===== config.mk =====
export PLATFORM = ihp-sg13g2
export DESIGN_NAME = stream_mac
export DESIGN_NICKNAME = d
export VERILOG_FILES = /design/src/rtl/stream_mac_pkg.sv /design/src/rtl/stream_mac_pipe.sv /design/src/rtl/stream_mac.sv
export SDC_FILE = /design/constraint.sdc
export NUM_CORES = 1
export LEC_CHECK = 0
export ABC_AREA = 1
export BUFFER_PORTS_ARGS = -buffer_cell sg13g2_buf_4
export CAP_MARGIN = 15
export CORE_MARGIN = 20
export CORE_UTILIZATION = 67
export CTS_CLUSTER_DIAMETER = 40
export DETAILED_ROUTE_END_ITERATION = 8
export PLACE_DENSITY = 0.91
export SYNTH_ARGS = -nofsm -noshare
export SYNTH_HDL_FRONTEND = slang
export SYNTH_SLANG_ARGS = --single-unit

===== constraint.sdc =====
create_clock -name clk -period 4.6 [get_ports clk]
set_clock_uncertainty 0.05 [all_clocks]
set_input_delay 0 -clock clk [delete_from_list [all_inputs] [get_ports clk]]
set_output_delay 0 -clock clk [all_outputs]
set_load 0.01 [all_outputs]

===== src/rtl/stream_mac_pkg.sv =====
// Shared types, default parameters and sizing helpers for the streaming
// dot-product MAC that drains the two operand FIFOs.
package stream_mac_pkg;

    typedef enum logic [1:0] {IDLE, RUN, DRAIN, DONE} mac_state_t;

    localparam int unsigned DEF_DATA_WIDTH = 8;
    localparam int unsigned DEF_ACC_WIDTH  = 24;
    localparam int unsigned DEF_COUNT      = 8;

    // Bits needed for a counter that must reach the value count itself.
    function automatic int unsigned cnt_width(input int unsigned count);
        return $clog2(count + 1);
    endfunction

endpackage


===== src/rtl/stream_mac_pipe.sv =====
// Datapath for stream_mac: pop-delay valid, registered product, and the
// wrapping accumulator with a sticky carry-out flag.
module mac_pipe
    import stream_mac_pkg::*;
#(
    parameter int unsigned DATA_WIDTH = DEF_DATA_WIDTH,
    parameter int unsigned ACC_WIDTH  = DEF_ACC_WIDTH
) (
    input  logic                  clk,
    input  logic                  rst_n,
    input  logic                  clr,
    input  logic                  in_valid,
    input  logic [DATA_WIDTH-1:0] a,
    input  logic [DATA_WIDTH-1:0] b,
    output logic [ACC_WIDTH-1:0]  acc,
    output logic                  ovf,
    output logic                  out_valid
);

    localparam int unsigned PROD_WIDTH = 2 * DATA_WIDTH;

    logic                  pop_q;
    logic [PROD_WIDTH-1:0] prod;
    logic [ACC_WIDTH:0]    sum;

    // One extra bit captures the carry-out of the accumulate.
    assign sum = {1'b0, acc} + (ACC_WIDTH + 1)'(prod);

    // out_valid marks a product register that is added on this edge.
    always_ff @(posedge clk) begin
        if (!rst_n) begin
            pop_q     <= 1'b0;
            out_valid <= 1'b0;
            prod      <= '0;
            acc       <= '0;
            ovf       <= 1'b0;
        end else begin
            pop_q     <= in_valid;
            out_valid <= pop_q;
            prod      <= PROD_WIDTH'(a) * PROD_WIDTH'(b);
            if (clr) begin
                acc <= '0;
                ovf <= 1'b0;
            end else if (out_valid) begin
                acc <= sum[ACC_WIDTH-1:0];
                ovf <= ovf | sum[ACC_WIDTH];
            end
        end
    end

endmodule


===== src/rtl/stream_mac.sv =====
// Pops matched operand pairs from FIFOs A and B, accumulates COUNT products
// per start pulse and holds the dot product with result_valid until restarted.
module stream_mac
    import stream_mac_pkg::*;
#(
    parameter int unsigned DATA_WIDTH = DEF_DATA_WIDTH,
    parameter int unsigned ACC_WIDTH  = DEF_ACC_WIDTH,
    parameter int unsigned COUNT      = DEF_COUNT
) (
    input  logic                  clk,
    input  logic                  rst_n,
    input  logic                  start,
    input  logic                  a_empty,
    input  logic                  b_empty,
    input  logic [DATA_WIDTH-1:0] a_data,
    input  logic [DATA_WIDTH-1:0] b_data,
    output logic                  a_rden,
    output logic                  b_rden,
    output logic [ACC_WIDTH-1:0]  result,
    output logic                  result_valid,
    output logic                  busy,
    output logic                  ovf
);

    localparam int unsigned   CW    = cnt_width(COUNT);
    localparam logic [CW-1:0] LAST  = CW'(COUNT - 1);
    localparam logic [CW-1:0] TOTAL = CW'(COUNT);

    mac_state_t    state, state_next;
    logic [CW-1:0] issued, issued_next;
    logic [CW-1:0] retired, retired_next;
    logic          busy_next, result_valid_next;
    logic          pop, clr, acc_en;

    // Both FIFOs always pop together; reset suppresses popping immediately.
    assign pop    = rst_n && (state == RUN) && !a_empty && !b_empty && (issued < TOTAL);
    assign a_rden = pop;
    assign b_rden = pop;

    always_ff @(posedge clk) begin
        if (!rst_n) begin
            state        <= IDLE;
            issued       <= '0;
            retired      <= '0;
            busy         <= 1'b0;
            result_valid <= 1'b0;
        end else begin
            state        <= state_next;
            issued       <= issued_next;
            retired      <= retired_next;
            busy         <= busy_next;
            result_valid <= result_valid_next;
        end
    end

    always_comb begin
        state_next   = state;
        issued_next  = issued;
        retired_next = retired;
        clr          = 1'b0;

        if (pop)    issued_next  = issued + CW'(1);
        if (acc_en) retired_next = retired + CW'(1);

        case (state)
            IDLE, DONE: begin
                if (start) begin
                    state_next   = RUN;
                    clr          = 1'b1;
                    issued_next  = '0;
                    retired_next = '0;
                end
            end
            RUN:     if (pop && issued == LAST) state_next = DRAIN;
            DRAIN:   if (acc_en && retired == LAST) state_next = DONE;
            default: state_next = IDLE;
        endcase

        busy_next         = (state_next == RUN) || (state_next == DRAIN);
        result_valid_next = (state_next == DONE);
    end

    mac_pipe #(
        .DATA_WIDTH(DATA_WIDTH),
        .ACC_WIDTH (ACC_WIDTH)
    ) u_pipe (
        .clk      (clk),
        .rst_n    (rst_n),
        .clr      (clr),
        .in_valid (pop),
        .a        (a_data),
        .b        (b_data),
        .acc      (result),
        .ovf      (ovf),
        .out_valid(acc_en)
    );

endmodule


==> results.py, run 1 <==
metrics = {
    "setup_path": {
        "rr_worst_depth": 22,
        "crit_buf_inv": 0,
        "crit_family": "simple AND/OR/NAND/NOR gates",
        "endpoint_kind": "flop",
        "cp-startpoint": "u_pipe.acc[0]$_SDFFE_PP0P_",
        "crit_path_max_fanout": 4,
        "reg2reg_to": "u_pipe.ovf$_SDFFE_PP0P_",
        "critPathLaunchType": "flop",
        "worstPathArrival_ns": 2.63,
        "cp_common_cell": "nand2_1",
        "crit_chain": "nand2_1 > o21ai_1 > nand2_1 > nand2_1 > and2_1 > a21o_1 > a21oi_1 > nand2_1 > nand2_2 > o21ai_1 > nand2_1 > a21oi_2 > nand2_1 > nand2b_1 > nand3_1 > nand2_1 > nand4_1 > nor3_2 > nand2_1 > nor2b_2 > nand3_1 > a21oi_1",
        "crit_required_ns": 4.65,
        "rr_startpoint": "u_pipe.acc[0]$_SDFFE_PP0P_",
        "critPathSlowestCell": "dfrbpq_1",
        "rrSetupSlack_ns": 2.02,
        "crit_type": "flop to flop",
        "critPathMaxStageDelay_ns": 0.22,
    },
    "detailed_routing": {
        "drcViolationCount": 0,
        "wirelength_mm": 14.62,
        "first_pass_iters": 4,
        "wl_per_cell_um": 16.89,
        "viasPerCell": 5.447,
        "antenna_left": 0,
        "drtIter0Drc": 206,
        "num_vias": 4717,
    },
    "sta": {
        "setup_viol_count_final": 0,
        "finalHoldViolCount": 0,
        "tns_ns": 0,
        "hold_slack_ns": 0.01227,
        "drv_slew": 0,
        "worst_pin_slew_ns": 0.2863,
        "fin_crit_ns": 2.583,
        "drv_fanout": 0,
        "rsz0062_at_grt": "false",
        "period_share": 0.5615,
        "maxSlewHeadroom": 0.8858,
        "fmax_mhz": 387.2,
    },
    "synth": {
        "netlist_area_um2": 9161,
        "synth_xor_area_frac": 0.1331,
        "synth_compound_area_frac": 0.1101,
        "syn_inst": 762,
        "yosys.area_share.simple": 0.3559,
        "synth_cell_type_count": 33,
        "synthMuxAreaShare": 0,
        "synth_comb_area_leader": "simple AND/OR/NAND/NOR gates",
        "yosys_warnings": 1,
        "syn_area_per_cell_um2": 12.02,
        "yosys_register_bits": 55,
        "seq_area_frac_synth": 0.2941,
    },
    "clocking": {
        "ctsResizeCount": 0,
        "cts_max_path_buffers": 2,
        "clkSinkCount": 55,
        "cts_tree": "done",
        "clock_latency_ns": 0.23,
        "ctsRootBufferMaster": "buf_4",
        "tritoncts.num_buffers": 9,
        "ctsHtreeMaxLevel": 3,
        "cts.clk_slew.worst_paths_ns": 0.05,
    },
    "cells_and_area": {
        "diodes": 0,
        "syn2layout_area_growth_pct": 10.42,
        "final_cell_mix": "173 x nand2_1, 92 x inv_1, 58 x nor2_1, 58 x nand3_1, 58 x buf_4",
        "final_design_area_no_fill_um2": 10120,
        "nets": 888,
        "final_common_cell": "nand2_1",
        "fill_cells": 605,
        "drive_gt1_frac": 0.1074,
    },
    "floorplanning": {
        "rows": 30,
        "die_width_um": 156.9,
        "die-area_um2": 24630,
        "taps": 0,
        "fp.coreArea_um2": 13230,
        "die_y_um": 156.9,
        "io_pins": 50,
        "start_util": 0.6926,
    },
    "outcome": {
        "outcome": "finished clean",
    },
    "pwr": {
        "switching_share": 0.2768,
        "p_int_uw": 957.8,
        "clockPowerShare": 0.126,
        "power_density_nw_per_um2": 131.0,
        "p_sw_uw": 366.7,
        "seqPwrFrac": 0.535,
        "power_frac_comb": 0.339,
        "p_leak_nw": 250.1,
        "peakVddDrop_mv": 3.313,
    },
    "grt": {
        "first_global_vias": 4585,
        "grt_util_all_layers": 0.08409,
        "antenna_found_initial": 0,
        "grt_pass1_wl_mm": 24.96,
        "grt_max_degree": 9,
        "gr-total-overflow": 0,
    },
    "placed_design": {
        "dpl_cell_area_um2": 9898,
        "io_buffer_count": 49,
        "dp_hpwl_mm": 12.43,
        "gp_congestion": 0.5026,
    },
    "hold_path": {
        "whs_endpoint": "u_pipe.out_valid$_SDFF_PN0_",
        "hold_start": "rst_n",
        "hold_path.class": "input port to flop",
        "whs_path_depth": 4,
    },
    "job": {
        "maxCapViolations": 0,
    },
}
==> worst reg2reg max path, delay by kind of cell (launching register included) <==
family / cells / stage delay (ns)
DFF: 1 / 0.22
AOI/OAI and AO/OA: 6 / 0.70
and+or+nand+nor: 16 / 1.47
==> kinds of logic after synthesis <==
family / after synthesis
simple gates: 395
buf+inv: 120
compound gates: 107
xor+xnor: 84
flops: 55
other cells: 1
==> worst max path at each step <==
stage	end	slack (ns)	cells past startpoint
after floorplan	u_pipe.acc[23]$_SDFFE_PP0P_	2.37	23
after global placement	u_pipe.acc[23]$_SDFFE_PP0P_	2.25	23
after detailed placement	u_pipe.ovf$_SDFFE_PP0P_	2.10	22
after CTS	u_pipe.ovf$_SDFFE_PP0P_	2.04	22
after global routing	u_pipe.ovf$_SDFFE_PP0P_	1.76	22
final	u_pipe.ovf$_SDFFE_PP0P_	2.02	22
==> state kept, by name (all words and copies together), names as in the netlist, 2 cells and up <==
name,count
issued,4
retired,4
state,2
u_pipe.acc,24
u_pipe.prod,16
==> synthesized netlist by cell type, drive strengths merged <==
library cell	n	area share
nand3	58	0.057
nand4	1	0.0012
and2	13	0.013
a22oi	4	0.0047
tiehi	1	0.00079
o21ai	43	0.043
a21oi	56	0.057
xor2	38	0.060
and3	3	0.0042
xnor2	46	0.073
nand3b	3	0.0042
nor2b	22	0.023
or2	7	0.0069
nand2	196	0.16
inv	93	0.056
nand2b	12	0.013
dfrbpq	55	0.29
nor4	1	0.0012
a21o	4	0.0055
buf	27	0.050
nor3	19	0.020
nor2	60	0.048
==> power groups by stage <==
stage          clock network (mW)  registers [mW]  logic [mW]
2_1_floorplan                   0           0.714       0.385
3_3_place_gp                    0           0.716       0.422
6_report                    0.167           0.708       0.450
5_1_grt                     0.191           0.710       0.505
4_1_cts                     0.174           0.708       0.446
3_5_place_dp                    0           0.717       0.442
==> area by class of cell <==
cell class | instances | area [um2] | area share
multi-input cells | 586 | 5489 | 0.5426
flip-flops and latches | 55 | 2694 | 0.2664
clock inverters | 1 | 5.443 | 0.0005381
repair buffers | 67 | 887.2 | 0.08771
tie cells | 55 | 399.2 | 0.03946
inverters | 93 | 509.8 | 0.05040
clock buffers | 9 | 130.6 | 0.01291
==> stage by stage <==
| step | power, mW | utilization | instances | setup WS, ns |
|---|---|---|---|---|
| global route | 1.406 | 0.7647 | 866 | 1.755 |
| CTS | 1.327 | 0.7647 | 866 | 2.039 |
| finish | 1.325 | 0.7647 | 866 | 2.017 |
| floorplan | 1.099 | - | 816 | 2.369 |
| detailed placement | 1.160 | 0.7483 | 851 | 2.102 |
| global placement | 1.138 | 0.7483 | 851 | 2.249 |
==> layer usage <==
metal / GRT usage / wire [um] / vias up
Metal5: 0 / 0 / -
Metal3: 0.1180 / 5659 / 129
Metal2: 0.2262 / 8217 / 1997
Metal1: - / - / 2591
Metal4: 0.006038 / 747 / 0
==> timing repair <==
| action | 4_1_cts | 5_1_grt |
|---|---|---|
| hold buffers | 5 | 0 |
| endpoints found under the hold margin | 3 | 0 |
| setup buffers | 0 | 0 |
Power figures use the tool's default switching activity.
==> run 2, diff against run 1 <==
--- a/config.mk
+++ b/config.mk
@@ -9,10 +9,10 @@
 export BUFFER_PORTS_ARGS = -buffer_cell sg13g2_buf_4
 export CAP_MARGIN = 15
 export CORE_MARGIN = 20
-export CORE_UTILIZATION = 67
+export CORE_UTILIZATION = 62
 export CTS_CLUSTER_DIAMETER = 40
 export DETAILED_ROUTE_END_ITERATION = 8
-export PLACE_DENSITY = 0.91
+export PLACE_DENSITY = 0.85
 export SYNTH_ARGS = -nofsm -noshare
 export SYNTH_HDL_FRONTEND = slang
 export SYNTH_SLANG_ARGS = --single-unit
==> constraint.sdc (replaced) <==
create_clock -name clk -period 2.4 [get_ports clk]
set_clock_uncertainty 0.05 [all_clocks]
set_input_delay 0 -clock clk [delete_from_list [all_inputs] [get_ports clk]]
set_output_delay 0 -clock clk [all_outputs]
set_load 0.01 [all_outputs]
==> run 2 against run 1 <==
Via count up 5.4%. Sequential cell count unchanged. Sequential share of layout area down 0.71 points. Clock power up 93%. Setup slack worse by 1.9 ns. Register-to-register slack worse by 1.9 ns. Cell count up 3.3%. Utilization down 3.1 points. Clock-buffer cell count unchanged. Sequential power up 92%. Critical path type is now input port to flop. Critical endpoint is now u_pipe.prod[13]$_SDFF_PN0_. Highest routed layer unchanged.
==> results.py, run 2 (synthesized netlist as in run 1, its figures left out) <==
metrics = {
    "outcome": {
        "outcome": "finished clean",
    },
    "setup_path": {
        "critPathSlowestCell": "dlygate4sd3_1",
        "critPathLaunchType": "input port",
        "worstPathArrival_ns": 2.39,
        "crit_required_ns": 2.47,
        "rrSetupSlack_ns": 0.08,
        "cp_common_cell": "nand3_1",
        "rr_worst_depth": 23,
        "endpoint_kind": "flop",
        "critical_path_depth": 28,
        "cp-endpoint": "u_pipe.prod[13]$_SDFF_PN0_",
        "rr_startpoint": "u_pipe.prod[0]$_SDFF_PN0_",
        "crit_type": "input port to flop",
        "critPathMaxStageDelay_ns": 0.37,
        "crit_family": "simple AND/OR/NAND/NOR gates",
        "reg2reg_to": "u_pipe.acc[22]$_SDFFE_PP0P_",
        "crit_buf_inv": 7,
        "cp-startpoint": "b_data[0]",
        "crit_path_max_fanout": 6,
    },
    "cells_and_area": {
        "drive_gt1_frac": 0.1251,
        "diodes": 0,
        "regMostFlops": "u_pipe.acc",
        "largest_reg_flops": 24,
        "nets": 917,
        "final_cell_mix": "166 x nand2_1, 92 x inv_1, 58 x nand3_1, 57 x buf_4",
        "multi_input_area_um2": 5541,
        "final_design_area_no_fill_um2": 10410,
        "fill_cells": 702,
        "seqCellArea_um2": 2698,
        "final_common_cell": "nand2_1",
        "largestRegisters": "u_pipe.acc x24, u_pipe.prod x16",
        "syn2layout_area_growth_pct": 13.59,
    },
    "pwr": {
        "seqPwrFrac": 0.527,
        "p_leak_nw": 290.8,
        "clockPowerShare": 0.126,
        "p_sw_uw": 727.3,
        "power_frac_comb": 0.348,
        "p_int_mw": 1.849,
        "switching_share": 0.2823,
        "power_density_nw_per_um2": 247.6,
        "peakVddDrop_mv": 4.721,
        "power_mw": 2.577,
    },
    "detailed_routing": {
        "antenna_left": 0,
        "drtIter0Drc": 280,
        "viasPerCell": 5.554,
        "wirelength_mm": 15.17,
        "wl_per_cell_um": 16.95,
        "num_vias": 4971,
        "first_pass_iters": 4,
        "drcViolationCount": 0,
    },
    "hold_path": {
        "hold_path.class": "input port to flop",
        "whs_path_depth": 5,
    },
    "clocking": {
        "clkSinkCount": 55,
        "ctsRootBufferMaster": "buf_4",
        "clock_latency_ns": 0.23,
        "tritoncts.num_buffers": 9,
        "cts_tree": "done",
        "cts.clk_slew.worst_paths_ns": 0.05,
        "ctsHtreeMaxLevel": 3,
        "cts_max_path_buffers": 2,
    },
    "grt": {
        "grt_max_degree": 9,
        "grt_pass1_wl_mm": 24.85,
        "first_global_vias": 4627,
        "gr-total-overflow": 0,
        "antenna_found_initial": 0,
        "grt_util_all_layers": 0.07701,
    },
    "floorplanning": {
        "start_util": 0.6463,
        "taps": 0,
        "die_y_um": 161.6,
        "die_width_um": 161.6,
        "die-area_um2": 26100,
        "io_pins": 50,
        "rows": 31,
        "fp.coreArea_um2": 14170,
    },
    "sta": {
        "finalHoldViolCount": 0,
        "rsz0062_at_grt": "true",
        "worst_pin_slew_ns": 0.2418,
        "drv_slew": 0,
        "fmax_mhz": 429.9,
        "maxSlewHeadroom": 0.9036,
        "fin_crit_ns": 2.326,
        "drv_fanout": 0,
        "setup_viol_count_final": 0,
        "tns_ns": 0,
        "period_share": 0.9693,
    },
    "placed_design": {
        "dp_hpwl_mm": 12.07,
        "gp_congestion": 0.5087,
        "io_buffer_count": 49,
        "dpl_cell_area_um2": 9912,
    },
    "job": {
        "maxCapViolations": 0,
    },
}
## run 2: stage by stage
stage	setup slack, ns	hold WS (ns)	std cells	utilization
floorplan	0.1693	0.004682	816	-
global placement	0.1196	0.09227	853	0.6993
detailed placement	-0.06810	0.08956	853	0.6993
CTS	0.01791	0.004694	874	0.7186
global route	-0.1561	0.02076	895	0.7341
finish	0.07373	0.01502	895	0.7341
## run 2: worst min-delay path by stage
| stage | from | end |
|---|---|---|
| after floorplan | b_empty | a_rden |
| after global placement | b_empty | u_pipe.pop_q$_SDFF_PN0_ |
| after detailed placement | b_empty | u_pipe.pop_q$_SDFF_PN0_ |
| after CTS | a_data[0] | u_pipe.prod[1]$_SDFF_PN0_ |
| after global routing | a_data[0] | u_pipe.prod[1]$_SDFF_PN0_ |
| final | a_data[0] | u_pipe.prod[1]$_SDFF_PN0_ |
## run 2: power groups by stage
stage                     sequential [mW]  combinational [mW]  clock, mW
after floorplan                      1.37               0.738          0
after global placement               1.37               0.811          0
after detailed placement             1.37               0.848          0
after CTS                            1.36               0.855      0.340
after global routing                 1.36               0.998      0.368
final                                1.36               0.896      0.323
## run 2: area by class of cell
type                       instances  share of cell area
multi-input combinational        586              0.5325
inverter                          93             0.04900
clock inverter                     1           0.0005231
clock buffer                       9             0.01255
sequential                        55              0.2593
tie                               55             0.03836
timing repair buffer              96              0.1078
## run 2: timing repair
action | CTS | global route
setup buffers | 5 | 22
setup endpoints to repair | 3 | 12
endpoints found under the hold margin | 4 | 0
hold buffers | 6 | 0
resized for setup | 1 | 18
pin swaps | 4 | 22
## run 2: routing by layer
metal	global-route usage	routed length, um	up-vias
Metal5	0	0	-
Metal2	0.2051	8354	2155
Metal3	0.1138	6041	172
Metal1	-	-	2644
Metal4	0.0001747	772	0
## run 2: tightest hold or removal path: stages
cell	delay, ns
buf_4	0.09
inv_1	0.05
o21ai_1	0.06
inv_1	0.03
nor3_1	0.03
==> run 3, diff against run 2 <==
--- a/config.mk
+++ b/config.mk
@@ -12,7 +12,7 @@
 export CORE_UTILIZATION = 62
 export CTS_CLUSTER_DIAMETER = 40
 export DETAILED_ROUTE_END_ITERATION = 8
-export PLACE_DENSITY = 0.85
+export PLACE_DENSITY = 0.81
 export SYNTH_ARGS = -nofsm -noshare
 export SYNTH_HDL_FRONTEND = slang
 export SYNTH_SLANG_ARGS = --single-unit
==> run 3 against run 2 <==
Sequential cell count did not move. Clock-buffer cell count is the same. Register-to-register slack hardly changed. Highest routed layer unchanged.
==> results.py, run 3 (synthesized netlist as in run 1, its figures left out) <==
metrics = {
    "sta": {
        "finalHoldViolCount": 0,
        "finalWorstSetupSlack_ns": 0.07282,
        "rsz0062_at_grt": "true",
        "fin_crit_ns": 2.327,
        "drv_fanout": 0,
        "drv_slew": 0,
        "period_share": 0.9697,
        "hold_slack_ns": 0.02103,
        "maxSlewHeadroom": 0.8931,
        "setup_viol_count_final": 0,
        "tns_ns": 0,
        "fmax_mhz": 429.7,
        "worst_pin_slew_ns": 0.2681,
    },
    "pwr": {
        "power_density_nw_per_um2": 245.9,
        "peakVddDrop_mv": 4.784,
        "p_leak_nw": 280.3,
        "power_mw": 2.591,
    },
    "clocking": {
        "cts_max_path_buffers": 2,
        "clock_latency_ns": 0.24,
        "cts.clk_slew.worst_paths_ns": 0.05,
        "clkSinkCount": 55,
        "tritoncts.num_buffers": 9,
        "ctsRootBufferMaster": "buf_4",
        "cts_tree": "done",
        "ctsHtreeMaxLevel": 3,
    },
    "floorplanning": {
        "fp.coreArea_um2": 14170,
        "start_util": 0.6463,
        "rows": 31,
        "die_y_um": 161.6,
        "die_width_um": 161.6,
        "taps": 0,
        "die-area_um2": 26100,
        "io_pins": 50,
    },
    "setup_path": {
        "rr_worst_depth": 22,
        "endpoint_kind": "flop",
        "crit_required_ns": 2.45,
        "crit_path_max_fanout": 4,
        "crit_type": "flop to flop",
        "worstPathArrival_ns": 2.38,
        "critPathLaunchType": "flop",
    },
    "placed_design": {
        "gp_congestion": 0.4916,
        "io_buffer_count": 49,
        "pre_cts_ws_ns": -0.05909,
        "dp_hpwl_mm": 12.45,
    },
    "grt": {
        "antenna_found_initial": 0,
        "first_global_vias": 4628,
        "grt_max_degree": 9,
        "grt_util_all_layers": 0.07811,
        "gr-total-overflow": 0,
        "grt_pass1_wl_mm": 24.90,
    },
    "cells_and_area": {
        "final_common_cell": "nand2_1",
        "nets": 934,
        "largestRegisters": "u_pipe.acc x24, u_pipe.prod x16",
        "syn2layout_area_growth_pct": 15.05,
        "final_core_util": 0.7436,
        "diodes": 0,
        "largest_reg_flops": 24,
        "drive_gt1_frac": 0.1239,
        "regMostFlops": "u_pipe.acc",
        "final_cell_mix": "163 x nand2_1, 92 x inv_1, 58 x nand3_1, 57 x buf_4, 56 x nor2_1",
    },
    "detailed_routing": {
        "viasPerCell": 5.419,
        "wl_per_cell_um": 17.26,
        "drcViolationCount": 0,
        "first_pass_iters": 4,
        "num_vias": 4942,
        "antenna_left": 0,
        "drtIter0Drc": 213,
        "wirelength_mm": 15.75,
    },
    "hold_path": {
        "whs_path_depth": 5,
        "hold_path.class": "input port to flop",
    },
    "job": {
        "maxCapViolations": 0,
    },
    "outcome": {
        "outcome": "finished clean",
    },
}
run 3: report_power, final:
group	switching, mW	total [mW]	internal [mW]
logic	0.514	0.901	0.387
clock network	0.192	0.332	0.140
registers	0.0248	1.36	1.33
total	0.732	2.59	1.86
run 3: timing repair:
item / CTS / global route
setup buffers: 4 / 37
resized for setup: 0 / 21
hold endpoints to repair: 7 / 0
endpoints found under the setup margin: 3 / 12
pin swaps: 4 / 16
hold buffers: 7 / 0
run 3: path summary, 6_finish.rpt:
check                                               start  slack (ns)                           to
worst max-delay path            u_pipe.prod[0]$_SDFF_PN0_        0.07      u_pipe.ovf$_SDFFE_PP0P_
worst min-delay path                            a_data[1]        0.02    u_pipe.prod[1]$_SDFF_PN0_
worst max register to register  u_pipe.prod[0]$_SDFF_PN0_        0.07      u_pipe.ovf$_SDFFE_PP0P_
worst min register to register    u_pipe.pop_q$_SDFF_PN0_        0.21  u_pipe.out_valid$_SDFF_PN0_
run 3: per-stage QoR:
| step | cell area, um2 | cells |
|---|---|---|
| floorplan | 9553 | 816 |
| detailed placement | 9921 | 854 |
| CTS | 10200 | 875 |
| finish | 10540 | 912 |
| global placement | 9921 | 854 |
| global route | 10540 | 912 |
run 3: metal layers:
layer	up-vias	GRT usage	routed length, um
Metal5	-	0	0
Metal2	2102	0.2089	8713
Metal3	154	0.1136	6268
Metal4	0	0.001747	763
Metal1	2686	-	-
run 3: worst max-delay path, stage by stage, from the launching register on:
cell	delay [ns]
dfrbpq_1	0.20
nand2_2	0.06
o21ai_1	0.12
nand2_1	0.09
nand2_2	0.05
and2_1	0.09
a21o_1	0.10
a21oi_2	0.08
nand2_2	0.05
nand2_2	0.06
o21ai_1	0.14
nand2_2	0.09
a21oi_2	0.09
nand2_1	0.06
nand2b_1	0.06
nand3_1	0.07
nand2_1	0.06
nand4_1	0.16
nor3_2	0.14
nand2_2	0.08
nor2b_2	0.08
nand3_1	0.10
a21oi_1	0.11
run 3: area by class of cell:
type	instances	area (um2)
multi-input combinational	586	5545
fill	707	3634
sequential	55	2700
timing repair buffer	113	1250
inverter	93	509.8
tie	55	399.2
clock buffer	9	130.6
clock inverter	1	5.443
